[config.mk]
export PLATFORM = asap7
export DESIGN_NAME = phy_tx
export DESIGN_NICKNAME = d
export VERILOG_FILES = /design/src/rtl/phy_tx.sv
export SDC_FILE = /design/constraint.sdc
export NUM_CORES = 1
export LEC_CHECK = 0
export BUFFER_PORTS_ARGS = -buffer_cell BUFx2_ASAP7_75t_R
export CORE_MARGIN = 1
export CORE_UTILIZATION = 57
export CORNER = TC
export DETAILED_ROUTE_END_ITERATION = 6
export GPL_TIMING_DRIVEN = 0
export MAX_ROUTING_LAYER = M5
export PLACE_DENSITY = 0.85
export RECOVER_POWER = 50
export SYNTH_ARGS = -nofsm -noshare
export SYNTH_HDL_FRONTEND = slang
export SYNTH_SLANG_ARGS = --single-unit
[constraint.sdc]
# times in ps, capacitances in fF
create_clock -name clk_32f -period 340 [get_ports clk_32f]
set_input_delay 68 -clock clk_32f [delete_from_list [all_inputs] [get_ports clk_32f]]
set_output_delay 68 -clock clk_32f [all_outputs]
set_load 1 [all_outputs]
[src/rtl/phy_tx.sv]
// phy_tx: serializes four byte lanes (lane 0 first, MSB first) onto one line,
// preceded by four COM training frames. Optional byte counter: PHY_TX_STAT_EN.
module phy_tx (
  input  logic        clk_32f,
  input  logic        reset_L,
  input  logic [7:0]  in0,
  input  logic [7:0]  in1,
  input  logic [7:0]  in2,
  input  logic [7:0]  in3,
  input  logic        val_in0,
  input  logic        val_in1,
  input  logic        val_in2,
  input  logic        val_in3,
  output logic        rd_frame,
  output logic        salida_tx
`ifdef PHY_TX_STAT_EN
  ,
  output logic [15:0] bytes_sent
`endif
);

  localparam int unsigned BYTE_W  = 8;
  localparam int unsigned FRAME_W = 32;
  localparam int unsigned CNT_W   = 5;
  localparam int unsigned TRAIN_W = 2;
  localparam int unsigned STAT_W  = 16;
  localparam int unsigned VCNT_W  = 3;

  localparam logic [BYTE_W-1:0]  COM        = 8'hBC;
  localparam logic [BYTE_W-1:0]  IDLE       = 8'h7C;
  localparam logic [CNT_W-1:0]   CNT_LAST   = 5'd31;
  localparam logic [CNT_W-1:0]   CNT_PRE    = 5'd30;
  localparam logic [TRAIN_W-1:0] TRAIN_LAST = 2'd3;

  typedef enum logic {ST_TRAIN, ST_DATA} state_e;

  state_e               state_q, state_d;
  logic [CNT_W-1:0]     cnt_q, cnt_d;
  logic [TRAIN_W-1:0]   train_cnt_q, train_cnt_d;
  logic [FRAME_W-1:0]   hold_q, hold_d;
  logic                 salida_q, salida_d;
  logic                 rd_frame_q, rd_frame_d;
  logic [FRAME_W-1:0]   data_frame;
  logic                 next_is_data;
  logic                 data_load;
`ifdef PHY_TX_STAT_EN
  logic [STAT_W-1:0]    bytes_q, bytes_d;
  logic [VCNT_W-1:0]    valid_cnt;
`endif

  // Lane 0 occupies the top byte so bit index 31-cnt walks lanes 0..3, MSB first.
  always_comb begin
    data_frame = {val_in0 ? in0 : IDLE,
                  val_in1 ? in1 : IDLE,
                  val_in2 ? in2 : IDLE,
                  val_in3 ? in3 : IDLE};
  end

  // Next-state and output logic; reload happens on the edge closing cnt==31.
  always_comb begin
    state_d      = state_q;
    cnt_d        = cnt_q + CNT_W'(1);
    train_cnt_d  = train_cnt_q;
    hold_d       = hold_q;
    salida_d     = hold_q[~cnt_q];
    rd_frame_d   = 1'b0;
    data_load    = 1'b0;
    next_is_data = (state_q == ST_DATA) || (train_cnt_q == TRAIN_LAST);

    if (cnt_q == CNT_PRE) begin
      rd_frame_d = next_is_data;
    end

    if (cnt_q == CNT_LAST) begin
      case (state_q)
        ST_TRAIN: begin
          if (train_cnt_q == TRAIN_LAST) begin
            hold_d    = data_frame;
            state_d   = ST_DATA;
            data_load = 1'b1;
          end else begin
            hold_d      = {4{COM}};
            train_cnt_d = train_cnt_q + TRAIN_W'(1);
          end
        end
        ST_DATA: begin
          hold_d    = data_frame;
          data_load = 1'b1;
        end
        default: begin
          state_d = ST_TRAIN;
        end
      endcase
    end
  end

`ifdef PHY_TX_STAT_EN
  // Counts valid lanes accepted on each data reload, wrapping at 2^16.
  always_comb begin
    valid_cnt = VCNT_W'(val_in0) + VCNT_W'(val_in1) + VCNT_W'(val_in2) + VCNT_W'(val_in3);
    bytes_d   = bytes_q;
    if (data_load) begin
      bytes_d = bytes_q + STAT_W'(valid_cnt);
    end
  end

  always_ff @(posedge clk_32f or negedge reset_L) begin
    if (!reset_L) begin
      bytes_q <= '0;
    end else begin
      bytes_q <= bytes_d;
    end
  end

  assign bytes_sent = bytes_q;
`endif

  always_ff @(posedge clk_32f or negedge reset_L) begin
    if (!reset_L) begin
      state_q     <= ST_TRAIN;
      cnt_q       <= '0;
      train_cnt_q <= '0;
      hold_q      <= {4{COM}};
      salida_q    <= 1'b0;
      rd_frame_q  <= 1'b0;
    end else begin
      state_q     <= state_d;
      cnt_q       <= cnt_d;
      train_cnt_q <= train_cnt_d;
      hold_q      <= hold_d;
      salida_q    <= salida_d;
      rd_frame_q  <= rd_frame_d;
    end
  end

  assign salida_tx = salida_q;
  assign rd_frame  = rd_frame_q;

endmodule

[asap7_excerpts/config.mk]
# Excerpt of asap7/config.mk
# A value set with ?= is a default, which the design's own settings replace.
export DONT_USE_CELLS          = *x1p*_ASAP7* *xp*_ASAP7*
export DONT_USE_CELLS          += SDF* ICG*
export IO_PLACER_H             ?= M4
export IO_PLACER_V             ?= M5
export PLACE_DENSITY ?= 0.60
export MIN_ROUTING_LAYER       ?= M2
export MIN_CLK_ROUTING_LAYER   ?= M4
export MAX_ROUTING_LAYER       ?= M7
[asap7_excerpts/tech.lef]
# Excerpt of asap7/lef/asap7_tech_1x_201209.lef
LAYER M2
  TYPE ROUTING ;
  DIRECTION HORIZONTAL ;
  WIDTH 0.018 ;
  PITCH 0.045 0.036 ;
END M2
LAYER M3
  TYPE ROUTING ;
  DIRECTION VERTICAL ;
  PITCH 0.036 ;
  WIDTH 0.018 ;
END M3
LAYER M4
  TYPE ROUTING ;
  DIRECTION HORIZONTAL ;
  PITCH 0.048 ;
  WIDTH 0.024 ;
END M4
LAYER M5
  TYPE ROUTING ;
  DIRECTION VERTICAL ;
  PITCH 0.048 ;
  WIDTH 0.024 ;
END M5
LAYER M6
  TYPE ROUTING ;
  DIRECTION HORIZONTAL ;
  PITCH 0.064 ;
  WIDTH 0.032 ;
END M6
LAYER M7
  TYPE ROUTING ;
  DIRECTION VERTICAL ;
  PITCH 0.064 ;
  WIDTH 0.032 ;
  TYPE ROUTING ;
  DIRECTION VERTICAL ;
END M7
# Excerpt of asap7/lef/asap7sc7p5t_28_R_1x_220121a.lef
SITE asap7sc7p5t
  CLASS CORE ;
  SIZE 0.054 BY 0.270 ;
END asap7sc7p5t
[asap7_excerpts/setRC.tcl]
# Excerpt of asap7/setRC.tcl
# kohm/um and fF/um, for estimates until the routed wires are extracted.
set_layer_rc -layer M2 -resistance 4.62311E-02 -capacitance 1.84542E-01
set_layer_rc -layer M3 -resistance 3.63251E-02 -capacitance 1.53955E-01
set_layer_rc -layer M4 -resistance 2.03083E-02 -capacitance 1.89434E-01
set_layer_rc -layer M5 -resistance 1.93005E-02 -capacitance 1.71593E-01
set_layer_rc -layer M6 -resistance 1.18619E-02 -capacitance 1.76146E-01
set_layer_rc -layer M7 -resistance 1.25311E-02 -capacitance 1.47030E-01
set_wire_rc -signal -resistance 3.23151E-02 -capacitance 1.73323E-01
set_wire_rc -clock -resistance 5.13971E-02 -capacitance 1.44549E-01
[asap7_excerpts/cells.lib]
/* An excerpt, not the whole library; the values are those that the flow read. Cells: for some kinds
   of gate, the type with the most instances after synthesis of run 1. Some cells of the worst setup
   path after layout of run 1 are included. Delay tables are given for some arcs of that path, cut
   to the rows and columns near its slews and loads. Of an arc's conditions, only those that set its
   delay on the path are kept. Further tables are examples, with their first few index points only.
   All files have the units and conditions of the first. Everything else is left out. */
/* asap7/lib/NLDM/asap7sc7p5t_AO_RVT_TT_nldm_211120.lib.gz */
library (asap7sc7p5t_AO_RVT_TT_nldm_211120) {
  delay_model : table_lookup;
  capacitive_load_unit (1,ff);
  leakage_power_unit : "1pW";
  time_unit : "1ps";
  voltage_unit : "1V";
  input_threshold_pct_fall : 50;
  input_threshold_pct_rise : 50;
  nom_temperature : 25;
  nom_voltage : 0.7;
  output_threshold_pct_fall : 50;
  output_threshold_pct_rise : 50;
  slew_lower_threshold_pct_fall : 10;
  slew_lower_threshold_pct_rise : 10;
  slew_upper_threshold_pct_fall : 90;
  slew_upper_threshold_pct_rise : 90;
  operating_conditions (PVT_0P7V_25C) {
    process : 1;
    temperature : 25;
    voltage : 0.7;
  }
  cell (AO32x1_ASAP7_75t_R) {
    area : 0.11664;
    leakage_power () {
      value : 118.948;
    }
    pin (Y) {
      direction : output;
      function : "(A1 * A2 * A3) + (B1 * B2)";
    }
    pin (A1) {
      direction : input;
      capacitance : 0.502399;
    }
    pin (A2) {
      direction : input;
      capacitance : 0.416872;
    }
    pin (A3) {
      direction : input;
      capacitance : 0.465327;
    }
    pin (B1) {
      direction : input;
      capacitance : 0.443051;
    }
    pin (B2) {
      direction : input;
      capacitance : 0.401133;
    }
  }
}
/* asap7/lib/NLDM/asap7sc7p5t_INVBUF_RVT_TT_nldm_220122.lib.gz */
library (asap7sc7p5t_INVBUF_RVT_TT_nldm_211120) {
  lu_table_template (delay_template_7x7_x1) {
    variable_1 : input_net_transition;
    variable_2 : total_output_net_capacitance;
  }
  cell (BUFx4f_ASAP7_75t_R) {
    area : 0.11664;
    pin (Y) {
      direction : output;
      function : "A";
      timing () {
        related_pin : "A";
        timing_sense : positive_unate;
        timing_type : combinational;
        cell_fall (delay_template_7x7_x1) {
          index_1 ("10, 20, 40, 80");
          index_2 ("2.88, 5.76, 11.52");
          values ( \
            "19.3682, 22.2991, 27.5197", \
            "22.941, 25.9408, 31.1485", \
            "29.1482, 32.2832, 37.5894", \
            "37.6572, 41.0096, 46.4767" \
          );
        }
      }
    }
    pin (A) {
      direction : input;
      capacitance : 1.00419;
    }
  }
  cell (INVx1_ASAP7_75t_R) {
    area : 0.04374;
    leakage_power () {
      value : 51.1588;
    }
    pin (Y) {
      direction : output;
      function : "!A";
    }
    pin (A) {
      direction : input;
      capacitance : 0.619928;
    }
  }
}
/* asap7/lib/NLDM/asap7sc7p5t_OA_RVT_TT_nldm_211120.lib.gz */
library (asap7sc7p5t_OA_RVT_TT_nldm_211120) {
  lu_table_template (delay_template_7x7_x1) {
    variable_1 : input_net_transition;
    variable_2 : total_output_net_capacitance;
  }
  cell (OA21x2_ASAP7_75t_R) {
    area : 0.10206;
    pin (Y) {
      direction : output;
      function : "(A1 * B) + (A2 * B)";
      timing () {
        related_pin : "B";
        timing_sense : positive_unate;
        timing_type : combinational;
        when : "(A1 * !A2)";
        cell_rise (delay_template_7x7_x1) {
          index_1 ("10, 20");
          index_2 ("1.44, 2.88, 5.76");
          values ( \
            "22.9436, 26.6196, 33.0126", \
            "25.2324, 28.9025, 35.2839" \
          );
        }
      }
    }
    pin (A1) {
      direction : input;
      capacitance : 0.554684;
    }
    pin (A2) {
      direction : input;
      capacitance : 0.584891;
    }
    pin (B) {
      direction : input;
      capacitance : 0.572654;
    }
  }
}
/* asap7/lib/NLDM/asap7sc7p5t_SEQ_RVT_TT_nldm_220123.lib */
library (asap7sc7p5t_SEQ_RVT_TT_nldm_220123) {
  lu_table_template (delay_template_7x7) {
    variable_1 : input_net_transition;
    variable_2 : total_output_net_capacitance;
  }
  power_lut_template (passive_power_template_7x1) {
    variable_1 : input_transition_time;
  }
  cell (DFFASRHQNx1_ASAP7_75t_R) {
    area : 0.37908;
    leakage_power () {
      value : 288.555;
    }
    pin (QN) {
      direction : output;
      function : "IQN";
      timing () {
        related_pin : "CLK";
        timing_sense : non_unate;
        timing_type : rising_edge;
        cell_fall (delay_template_7x7) {
          index_1 ("20, 40, 80");
          index_2 ("1.44, 2.88");
          values ( \
            "63.2169, 72.3062", \
            "68.8819, 77.9739", \
            "77.1001, 86.1947" \
          );
        }
      }
    }
    pin (CLK) {
      direction : input;
      capacitance : 0.462899;
      internal_power () {
        when : "(!D * !RESETN * !SETN * !QN)";
        rise_power (passive_power_template_7x1) {
          index_1 ("5, 10");
          values ( \
            "0.267014, 0.264108" \
          );
        }
      }
    }
    pin (D) {
      direction : input;
      capacitance : 0.561679;
    }
    pin (RESETN) {
      direction : input;
      capacitance : 0.73979;
    }
    pin (SETN) {
      direction : input;
      capacitance : 1.07945;
    }
    ff (IQN,IQNN) {
      clear : "!SETN";
      clocked_on : "CLK";
      next_state : "!D";
      preset : "!RESETN";
    }
  }
}
/* asap7/lib/NLDM/asap7sc7p5t_SIMPLE_RVT_TT_nldm_211120.lib.gz */
library (asap7sc7p5t_SIMPLE_RVT_TT_nldm_211120) {
  lu_table_template (delay_template_7x7_x1) {
    variable_1 : input_net_transition;
    variable_2 : total_output_net_capacitance;
  }
  cell (NAND2x1_ASAP7_75t_R) {
    area : 0.08748;
    pin (Y) {
      direction : output;
      function : "(!A) + (!B)";
      timing () {
        related_pin : "B";
        timing_sense : negative_unate;
        timing_type : combinational;
        cell_rise (delay_template_7x7_x1) {
          index_1 ("10, 20, 40");
          index_2 ("0.72, 1.44, 2.88");
          values ( \
            "10.162, 13.1686, 19.0423", \
            "13.3084, 16.7799, 22.6515", \
            "17.7759, 22.5123, 29.8862" \
          );
        }
      }
    }
    pin (A) {
      direction : input;
      capacitance : 0.990183;
    }
    pin (B) {
      direction : input;
      capacitance : 0.990331;
    }
  }
  cell (OR2x2_ASAP7_75t_R) {
    area : 0.08748;
    pin (Y) {
      direction : output;
      function : "(A) + (B)";
      timing () {
        related_pin : "B";
        timing_sense : positive_unate;
        timing_type : combinational;
        cell_fall (delay_template_7x7_x1) {
          index_1 ("20, 40");
          index_2 ("1.44, 2.88, 5.76");
          values ( \
            "27.3217, 30.7461, 36.4453", \
            "33.2661, 36.7419, 42.4701" \
          );
        }
      }
    }
    pin (A) {
      direction : input;
      capacitance : 0.506717;
    }
    pin (B) {
      direction : input;
      capacitance : 0.520764;
    }
  }
}
* Use of the excerpt's cells after synthesis of run 1
** Instances and area
- INVx1 :: count 60, area of all instances 2.624 um2
- DFFASRHQNx1 :: count 42, area of all instances 15.921 um2
- AO32x1 :: count 25, area of all instances 2.916 um2
- NAND2x1 :: count 18, area of all instances 1.575 um2
- OA21x2 :: count 9, area of all instances 0.919 um2
- BUFx4f :: count 4, area of all instances 0.467 um2
- OR2x2 :: count 1, area of all instances 0.087 um2
- other types (19) :: count 71, area of all instances 7.290 um2
- all cells :: count 230, area of all instances 31.799 um2

* Slew, load and delay along the final worst setup path of run 1
Extracted parasitics: loads include the wires, and delays are computed at the effective capacitance, not at the whole load.
** Start of the path
- Path kind :: reg2reg
- Clock arrival at the launching flip-flop :: 53.1 ps
** Arcs
- DFFASRHQNx1 :: pins CLK -> QN, transitions rise -> fall, wire delay to the input 0.0 ps, input slew 35.9 ps, load capacitance 2.19 fF, arc delay 72.4 ps, arrival at the output 125.5 ps
- BUFx4f :: pins A -> Y, transitions fall -> fall, wire delay to the input 0.2 ps, input slew 33.9 ps, load capacitance 9.04 fF, arc delay 33.0 ps, arrival at the output 158.6 ps
- OR4x1 :: pins A -> Y, transitions fall -> fall, wire delay to the input 1.1 ps, input slew 21.6 ps, load capacitance 2.56 fF, arc delay 44.4 ps, arrival at the output 204.2 ps
- OR2x2 :: pins B -> Y, transitions fall -> fall, wire delay to the input 0.1 ps, input slew 27.7 ps, load capacitance 2.20 fF, arc delay 31.3 ps, arrival at the output 235.6 ps
- BUFx6f :: pins A -> Y, transitions fall -> fall, wire delay to the input 0.3 ps, input slew 14.8 ps, load capacitance 7.92 fF, arc delay 22.6 ps, arrival at the output 258.5 ps
- BUFx4f :: pins A -> Y, transitions fall -> fall, wire delay to the input 0.6 ps, input slew 14.8 ps, load capacitance 8.25 fF, arc delay 25.5 ps, arrival at the output 284.6 ps
- NAND2x1 :: pins B -> Y, transitions fall -> rise, wire delay to the input 2.0 ps, input slew 20.9 ps, load capacitance 0.70 fF, arc delay 13.4 ps, arrival at the output 299.9 ps
- OA21x2 :: pins B -> Y, transitions rise -> rise, wire delay to the input 0.1 ps, input slew 19.4 ps, load capacitance 0.76 fF, arc delay 23.4 ps, arrival at the output 323.4 ps
** End of the path
- Arrival time :: 323.4 ps
- Required time :: 378.8 ps
- Setup slack :: 55.4 ps

==> results of run 1 <==
## path summary, 6_finish.rpt
path | end | slack [ps] | cells after the start
max | hold_q[15] | 55 | 7
min | hold_q[1] | 30 | 2
max reg2reg | hold_q[15] | 55 | 7
min reg2reg | cnt_q[0] | 50 | 0
max in group asynchronous | hold_q[3] | 200 | 1
min in group asynchronous | state_q | 47 | 1
## stage by stage
step                      hold slack [ps]  power (mW)
after CTS                            28.7       0.211
after detailed placement             50.6       0.125
after global routing                 26.0       0.217
final                                30.1       0.211
after floorplan                      41.3       0.112
after global placement               48.3       0.124
## synth_stat cells, types with 3 or more instances
| master | count | area share, % |
|---|---|---|
| AO21x1 | 16 | 4.4 |
| BUFx4f | 4 | 1.5 |
| OR4x1 | 4 | 1.3 |
| INVx1 | 60 | 8.3 |
| OA21x2 | 9 | 2.9 |
| BUFx6f | 3 | 1.4 |
| AO32x1 | 25 | 9.2 |
| NAND2x1 | 18 | 5.0 |
| BUFx2 | 3 | 0.69 |
| NOR2x1 | 5 | 1.4 |
| OA211x2 | 12 | 4.4 |
| AND2x2 | 11 | 3.0 |
| DFFASRHQNx1 | 42 | 50 |
## cell usage in the layout (no fill, tap or decap)
master and count:
INVx1 60, BUFx2 47, DFFASRHQNx1 42, TIEHIx1 42
AO32x1 25, NAND2x1 18, AO21x1 16, OA211x2 12
AND2x2 11, OA21x2 9, NOR2x1 5, BUFx4f 4
OR4x1 4, BUFx6f 3, BUFx8 3, BUFx3 2
XNOR2x2 2, OR3x1 2, AOI22x1 2, OAI21x1 2
XOR2x2 1, AO221x1 1, OR5x1 1, AND4x1 1
AND5x1 1, AND2x4 1, OR2x2 1
## flip-flops by register name (all words and copies together), names as in the netlist
register / flops
salida_tx: 1
hold_q: 32
cnt_q: 5
state_q: 1
train_cnt_q: 2
rd_frame: 1
## final cells by class
class	instances	area, sq um
tap	54	1.57
clock buffer	8	0.889
tie	42	1.84
sequential	42	15.9
fill	296	15.0
multi-input combinational	115	11.9
buffer	12	1.30
timing repair buffer	39	2.84
inverter	60	2.62
## power by group through the flow
| stage | clock network, mW | logic, mW | registers (mW) |
|---|---|---|---|
| CTS | 0.0905 | 0.0161 | 0.104 |
| global route | 0.0947 | 0.0176 | 0.104 |
| finish | 0.0903 | 0.0163 | 0.104 |
| global placement | 0 | 0.0161 | 0.108 |
| floorplan | 0 | 0.00404 | 0.108 |
| detailed placement | 0 | 0.0161 | 0.108 |
## worst max-delay path, stage by stage, from the launching register on
cell	delay [ps]
DFFASRHQNx1	72
BUFx4f	33
OR4x1	44
OR2x2	31
BUFx6f	23
BUFx4f	25
NAND2x1	13
OA21x2	23
## cell families (layout without fill, tap and decap cells)
group	after synthesis	in the layout	share of synthesized area, %
and+or+nand+nor	45	45	13.0
xor gates and xnor gates	3	3	1.51
DFF	42	42	50.1
AOI/OAI and AO/OA	67	67	23.0
buffers and inverters	72	119	12.3
other	1	42	0.138
## routing by layer
metal / up-vias / GRT usage [%]
M1: 899 / -
M2: 1265 / 19.8
M3: 163 / 20.3
M4: 34 / 2.17
M5: 0 / 3.91
M6: 0 / -
M7: - / -
==> summary.txt, run 1 <==
Clock network
  – Setup bufs post-CTS: 0
  – H-tree depth: 2
  – CTS tree: built
  – Clock Latency Late Sink: 54 ps
  – Max Root-Sink Buffers: 2
  – CTS Buf Count: 5
  – Hold buffer count at cts: 0
  – Reg clk slew, reported paths: 37 ps
  – Cts repair resizes: 0
  – Clock sink total: 42
  – Clock Tree Root: BUFx2

Cells and area
  – # diodes: 0
  – Fin nets: 355
  – Finished Core Util: 72.1%
  – Post-synthesis to final-layout area growth: 22.3%
  – Share of layout cells above drive strength 1: 30.2%
  – Non-filler instance count after layout: 372
  – Post-route cell area: 38.9 sq um

Status
  – Status: finished, final reports clean

GRT
  – Global-route wire length before repair: 1.06 mm
  – Vias in the first global route: 2302
  – Overflow after GRT: 0
  – GRT Overall Usage: 12.4%
  – Largest net degree at the start of global routing: 43

Route
  – Number of remaining DRC errors: 0
  – M4 WL post-DR: 55 um
  – Iteration-0 DRC Markers: 60
  – Highest routed layer: M5
  – Antenna-violating nets left: 0
  – Drt first pass iters: 4
  – Final wirelength: 634 um
  – M2 wire length: 208 um
  – WL M3: 333 um
  – Vias/cell: 6.35
  – Avg WL per Cell: 1.70 um
  – DR vias: 2361

Worst hold path
  – Hold Crit Class: in2reg
  – Critical hold path startpoint: in3[1]

STA
  – Slew @ Worst Pin: 209 ps
  – Final setup fails: 0
  – Slew Limit Fails: 0
  – Slew headroom: 34.7%
  – Fmax: 3510 MHz
  – Skew final: 4.78 ps
  – Fin Setup TNS: 0 ps
  – Hold Vio Cnt, Final: 0
  – RSZ-0062 raised after global routing: no
  – Min setup slack post-route: 55.4 ps
  – Min cycle time layout: 285 ps
  – Final period util: 83.7%

Place
  – Placed Area: 38.0 sq um
  – Detailed Place HPWL: 481 um
  – Placer Congestion: 0.614
  – Placed cell count: 364
  – Buffers added on ports: 39
  – Worst slack at placement: 64.2 ps

Yosys
  – Post-synth top flop: DFFASRHQNx1
  – Netlist cell types: 26
  – Ys async rst share: 100%
  – Post-Synthesis Cells: 230
  – Register area share after synthesis: 50.1%
  – Syn Std Cell Area: 31.8 sq um
  – Syn Area/Cell: 0.138 sq um
  – Yosys warnings: 1
  – Synthesized flop and latch total: 42

Critical path
  – Req. time, crit path: 379 ps
  – Worst setup SP type: flip-flop
  – Worst reg2reg path startpoint: cnt_q[0]
  – Setup crit end kind: flip-flop
  – Worst setup path startpoint: cnt_q[0]
  – CP arrival: 323 ps
  – CP max FO: 10
  – Crit Path Category: reg2reg

Floorplan
  – IO Count: 40
  – Die ar.: 89.7 sq um
  – Die width: 9.47 um
  – Die Ht: 9.47 um
  – Row cnt: 27
  – Core Region: 53.9 sq um
  – Initial Utilization: 59.0%

Pwr
  – Psw: 56.0 uW
  – Sequential power share: 49.5%
  – Pleak: 32.4 nW
  – Pwr dens: 5420 nW/um^2
  – Sw Share: 26.5%
  – Int Power: 155 uW
  – Logic pwr share: 7.7%
  – Worst vdd ir: 2080 uV
  – Clk pwr share: 42.8%

Run
  – Max_cap viols: 0
Power figures use the tool's default switching activity.
==> run 2: changes to the inputs <==
- CORE_UTILIZATION: 57 -> 51
- PLACE_DENSITY: 0.85 -> 0.8
- clock period: 340 -> 240 ps (I/O delays scaled with it)
==> run 2 against run 1 <==
Effect of this change: die area rose by 9.2%; global-route usage down 0.78 points; non-clock buffer count up 17; total power is 39% higher; the flow now finishes with violations (setup timing); combinational power increased by 41%; clock power rose by 35%; core utilization fell by 2.7 points; highest routed layer unchanged.
==> summary.txt, run 2 (same netlist as run 1, synthesis figures left out) <==
Route
  – Avg WL per Cell: 1.72 um
  – Final wirelength: 674 um
  – Drt first pass iters: 4
  – DR vias: 2390
  – M2 wire length: 221 um
  – M4 WL post-DR: 75 um
  – Vias/cell: 6.11
  – WL M3: 343 um
  – Number of remaining DRC errors: 0
  – Iteration-0 DRC Markers: 91
  – Antenna-violating nets left: 0

Floorplan
  – Row cnt: 28
  – Core Region: 59.2 sq um
  – Die ar.: 97.9 sq um
  – Die width: 9.90 um
  – Initial Utilization: 53.7%
  – IO Count: 40
  – Die Ht: 9.90 um

Place
  – Placer Congestion: 0.621
  – Placed cell count: 366
  – Detailed Place HPWL: 461 um
  – Buffers added on ports: 39

Clock network
  – Max Root-Sink Buffers: 2
  – CTS Buf Count: 5
  – CTS tree: built
  – Clock sink total: 42
  – Reg clk slew, reported paths: 38 ps
  – Clock Latency Late Sink: 55 ps
  – Clock Tree Root: BUFx2
  – H-tree depth: 2

Cells and area
  – Non-filler instance count after layout: 391
  – Top reg by flops: hold_q
  – Post-synthesis to final-layout area growth: 29.2%
  – Most frequent cells in the layout: INVx1, BUFx2, DFFASRHQNx1, TIEHIx1, AO32x1
  – # diodes: 0
  – Fin nets: 372
  – Register area: 15.9 sq um
  – Largest regs: hold_q: 32 flops, cnt_q: 5 flops, train_cnt_q: 2 flops
  – Most common cell after layout, fill and taps aside: INVx1
  – Number of fill cells: 310
  – Share of layout cells above drive strength 1: 34.9%
  – Multi-input gate area: 12.1 sq um
  – Flip-flop count of the largest register after layout: 32

Pwr
  – Pwr dens: 7130 nW/um^2
  – Pleak: 38.0 nW
  – Worst vdd ir: 2510 uV
  – Final Power: 293 uW
  – Logic pwr share: 7.9%
  – Int Power: 213 uW
  – Psw: 80.0 uW
  – Sw Share: 27.3%
  – Sequential power share: 50.5%
  – Clk pwr share: 41.7%

GRT
  – Largest net degree at the start of global routing: 43
  – Vias in the first global route: 2323
  – GRT Overall Usage: 11.6%
  – Overflow after GRT: 0
  – Global-route wire length before repair: 1.10 mm

Worst hold path
  – Hold Crit Class: in2reg
  – Critical hold path startpoint: in1[1]
  – WHS Endpoint: hold_q[17]
  – Hold path cells: 2

Status
  – Failing checks: setup timing
  – Status: finished, violations left

Critical path
  – Reg2reg end: hold_q[8]
  – Setup crit end kind: flip-flop
  – Crit Path Category: reg2reg
  – Worst reg2reg path startpoint: cnt_q[0]
  – Reg2Reg Depth: 7
  – Req. time, crit path: 276 ps
  – CP max FO: 6
  – CP arrival: 302 ps
  – Worst setup SP type: flip-flop
  – FF-to-FF setup slack: -26 ps

STA
  – Min setup slack post-route: -26.1 ps
  – Slew Limit Fails: 0
  – Slew headroom: 33.5%
  – Skew final: 5.46 ps
  – Hold Vio Cnt, Final: 0
  – RSZ-0062 raised after global routing: yes
  – Slew @ Worst Pin: 213 ps
  – Final setup fails: 35
  – Min cycle time layout: 266 ps
  – Final period util: 111%
  – Fmax: 3760 MHz

Run
  – Max_cap viols: 0
[run 2: power by group through the flow]
stage	logic [mW]	clock network, mW	registers, mW
5_1_grt	0.0246	0.129	0.148
3_5_place_dp	0.0226	0	0.154
2_1_floorplan	0.00571	0	0.154
6_report	0.0230	0.122	0.148
4_1_cts	0.0226	0.121	0.148
3_3_place_gp	0.0225	0	0.154
[run 2: how the worst max path moves through the flow]
stage	start	end	slack (ps)	cells after the start
final	cnt_q[0]	hold_q[8]	-26	7
after floorplan	cnt_q[0]	train_cnt_q[1]	-13	6
after global routing	cnt_q[0]	hold_q[8]	-28	7
after global placement	cnt_q[0]	hold_q[17]	-27	6
after CTS	cnt_q[0]	train_cnt_q[0]	-20	7
after detailed placement	cnt_q[0]	hold_q[17]	-29	6
[run 2: critical path: stages, from the launching register on]
cell and delay [ps]:
DFFASRHQNx1 73, BUFx6f 27, OR4x1 37, BUFx3 24, NOR2x2 13, AND2x4 27
BUFx6f 21, AO32x1 25
[run 2: metrics by stage]
stage	hold slack (ps)	setup WS [ps]	util [%]	area, sq um	TNS, ps
6_report	8.22	-26.1	69.4	41.1	-640
5_1_grt	4.17	-28.2	69.4	41.1	-765
4_1_cts	8.83	-19.9	69.2	41.0	-539
3_5_place_dp	49.4	-28.7	64.5	38.2	-680
3_3_place_gp	49.2	-27.5	64.5	38.2	-661
2_1_floorplan	21.3	-13.1	-	33.7	-148
[run 2: metal layers]
| metal | part of all wire (%) | up-vias | GRT usage (%) |
|---|---|---|---|
| M5 | 5.2 | 0 | 3.70 |
| M6 | 0 | 0 | - |
| M1 | - | 933 | - |
| M2 | 33 | 1238 | 19.6 |
| M3 | 51 | 186 | 18.2 |
| M4 | 11 | 33 | 1.90 |
| M7 | 0 | - | - |
[run 2: final cells by class]
| type | instances | share of cell area (%) |
|---|---|---|
| multi-input cells | 115 | 29.6 |
| tie cells | 42 | 4.47 |
| repair buffers | 56 | 10.8 |
| inverters | 60 | 6.39 |
| flip-flops and latches | 42 | 38.8 |
| plain buffers | 12 | 4.05 |
| well taps | 56 | 3.97 |
| clock buffers | 8 | 1.99 |
[run 2: repair_timing]
action	in CTS	in global routing
endpoints found under the setup margin	35	36
setup buffers	12	1
resized for setup	12	1
gates cloned	4	0
pin swaps	6	14
hold buffers	0	0
==> run 3: changes to the inputs <==
- CORE_ASPECT_RATIO: default -> 1.4
==> run 3 against run 2 <==
Effect of this change: the run still ends with setup timing unresolved; clock power about the same; design area up 1.6%; sequential share of layout area down 0.61 points; via count up 1.6%; clock-buffer cell count unchanged; maximum frequency up 1.4%; sequential power about the same; wire length up 0.15%; flip-flop and latch count unchanged; first-iteration DRC count down 64%; combinational power about the same; highest routed layer unchanged.
==> summary.txt, run 3 (same netlist as run 1, synthesis figures left out) <==
Status
  – Status: finished, violations left
  – Failing checks: setup timing

Worst hold path
  – Hold Crit Class: in2reg

Cells and area
  – Post-synthesis to final-layout area growth: 31.3%
  – Fin nets: 372
  – Number of fill cells: 338
  – Top reg by flops: hold_q
  – Largest regs: hold_q: 32 flops, cnt_q: 5 flops, train_cnt_q: 2 flops
  – Multi-input gate area: 12.2 sq um
  – # diodes: 0
  – Most common cell after layout, fill and taps aside: INVx1
  – Register area: 15.9 sq um
  – Flip-flop count of the largest register after layout: 32
  – Share of layout cells above drive strength 1: 35.5%
  – Most frequent cells in the layout: INVx1, BUFx2, DFFASRHQNx1, TIEHIx1, AO32x1

Place
  – Detailed Place HPWL: 466 um
  – Placer Congestion: 0.522
  – Worst slack at placement: -27.2 ps
  – Buffers added on ports: 39

GRT
  – Largest net degree at the start of global routing: 43
  – GRT Overall Usage: 11.5%
  – Vias in the first global route: 2352
  – Global-route wire length before repair: 1.08 mm
  – Overflow after GRT: 0

STA
  – Slew Limit Fails: 0
  – Min cycle time layout: 262 ps
  – Final setup fails: 35
  – Min setup slack post-route: -22.3 ps
  – Slew @ Worst Pin: 215 ps
  – Final period util: 109%
  – Hold Vio Cnt, Final: 0
  – Hold_ws: 9.19 ps
  – Slew headroom: 33.0%
  – RSZ-0062 raised after global routing: yes
  – Skew final: 5.35 ps
  – Fmax: 3810 MHz

Route
  – Iteration-0 DRC Markers: 33
  – M2 wire length: 213 um
  – Number of remaining DRC errors: 0
  – DR vias: 2429
  – Final wirelength: 675 um
  – Avg WL per Cell: 1.67 um
  – M4 WL post-DR: 51 um
  – Drt first pass iters: 3
  – WL M3: 377 um
  – Vias/cell: 6.03
  – Antenna-violating nets left: 0

Clock network
  – H-tree depth: 2
  – Clock Latency Late Sink: 54 ps
  – CTS tree: built
  – Max Root-Sink Buffers: 2
  – Reg clk slew, reported paths: 37 ps
  – Clock Tree Root: BUFx2
  – CTS Buf Count: 5
  – Clock sink total: 42

Pwr
  – Pwr dens: 7020 nW/um^2
  – Worst vdd ir: 2630 uV
  – Pleak: 38.9 nW
  – Final Power: 293 uW

Critical path
  – Setup crit end kind: flip-flop
  – Crit Path Category: reg2reg
  – CP arrival: 300 ps
  – Crit-path cells: BUFx6f, OR4x1, BUFx3, NOR2x2, AND2x4, BUFx6f, AO32x1
  – Delay-heaviest family, CP: simple AND/OR/NAND/NOR gates
  – CP max FO: 5
  – WP buf/inv: 3
  – Slowest CP cell: DFFASRHQNx1
  – Most frequent CP cell: BUFx6f
  – Crit-path max cell delay: 72 ps
  – Worst setup SP type: flip-flop
  – Req. time, crit path: 278 ps

Floorplan
  – Die ar.: 98.4 sq um
  – Initial Utilization: 52.2%
  – IO Count: 40
  – Die width: 8.67 um
  – Core Region: 61.0 sq um
  – Row cnt: 34
  – Die Ht: 11.3 um

Run
  – Max_cap viols: 0
==> run 3: final cells by class <==
| cell class | count | share of cell area (%) |
|---|---|---|
| inverter | 60 | 6.36 |
| timing repair buffer | 56 | 11.1 |
| tap | 68 | 4.75 |
| multi-input combinational | 115 | 29.2 |
| sequential | 42 | 38.1 |
| buffer | 12 | 4.02 |
| clock buffer | 8 | 1.96 |
| tie | 42 | 4.40 |
==> run 3: worst reg2reg max path: cells and delay by family, from the launching register on <==
kind | cells | stage delay [ps]
compound gates | 1 | 24
flops | 1 | 72
simple gates | 3 | 79
buf+inv | 3 | 71
==> run 3: where the power goes <==
part	total [mW]	leakage [nW]	switching [mW]	internal [mW]
logic	0.0232	30.4	0.0145	0.00867
registers	0.148	7.54	0	0.148
clock network	0.122	0.955	0.0653	0.0566
total	0.293	38.9	0.0798	0.213
==> run 3: metrics by stage <==
step	cell area [sq um]	cells	TNS, ps	util [%]
6_report	41.7	403	-562	68.5
5_1_grt	41.7	403	-772	68.5
4_1_cts	41.5	401	-451	68.0
3_5_place_dp	38.5	378	-631	63.2
3_3_place_gp	38.5	378	-596	63.2
2_1_floorplan	33.7	271	-148	-
==> run 3: routing by layer <==
metal  vias up  global-route usage (%)  share of wire (%)
M2        1319                    17.4                 32
M7           -                       -                  0
M6           0                       -                  0
M1         933                       -                  -
M3         149                    20.5                 56
M4          28                    1.33                7.6
M5           0                    3.31                4.6
==> run 3: worst paths after layout <==
kind / from / end / slack [ps] / cells past startpoint
worst max-delay path: cnt_q[0] / hold_q[16] / -22 / 7
worst min register to register: train_cnt_q[1] / train_cnt_q[1] / 65 / 1
max in group asynchronous: reset_L / hold_q[10] / 116 / 1
worst min-delay path: in3[0] / hold_q[0] / 9 / 2
worst max register to register: cnt_q[0] / hold_q[16] / -22 / 7
min in group asynchronous: reset_L / hold_q[0] / 29 / 1
==> run 3: timing repair <==
item,4_1_cts,5_1_grt
setup buffers,11,2
endpoints found under the setup margin,35,35
pin swaps,21,4
resized for setup,20,3
hold buffers,0,0
gates cloned,4,0
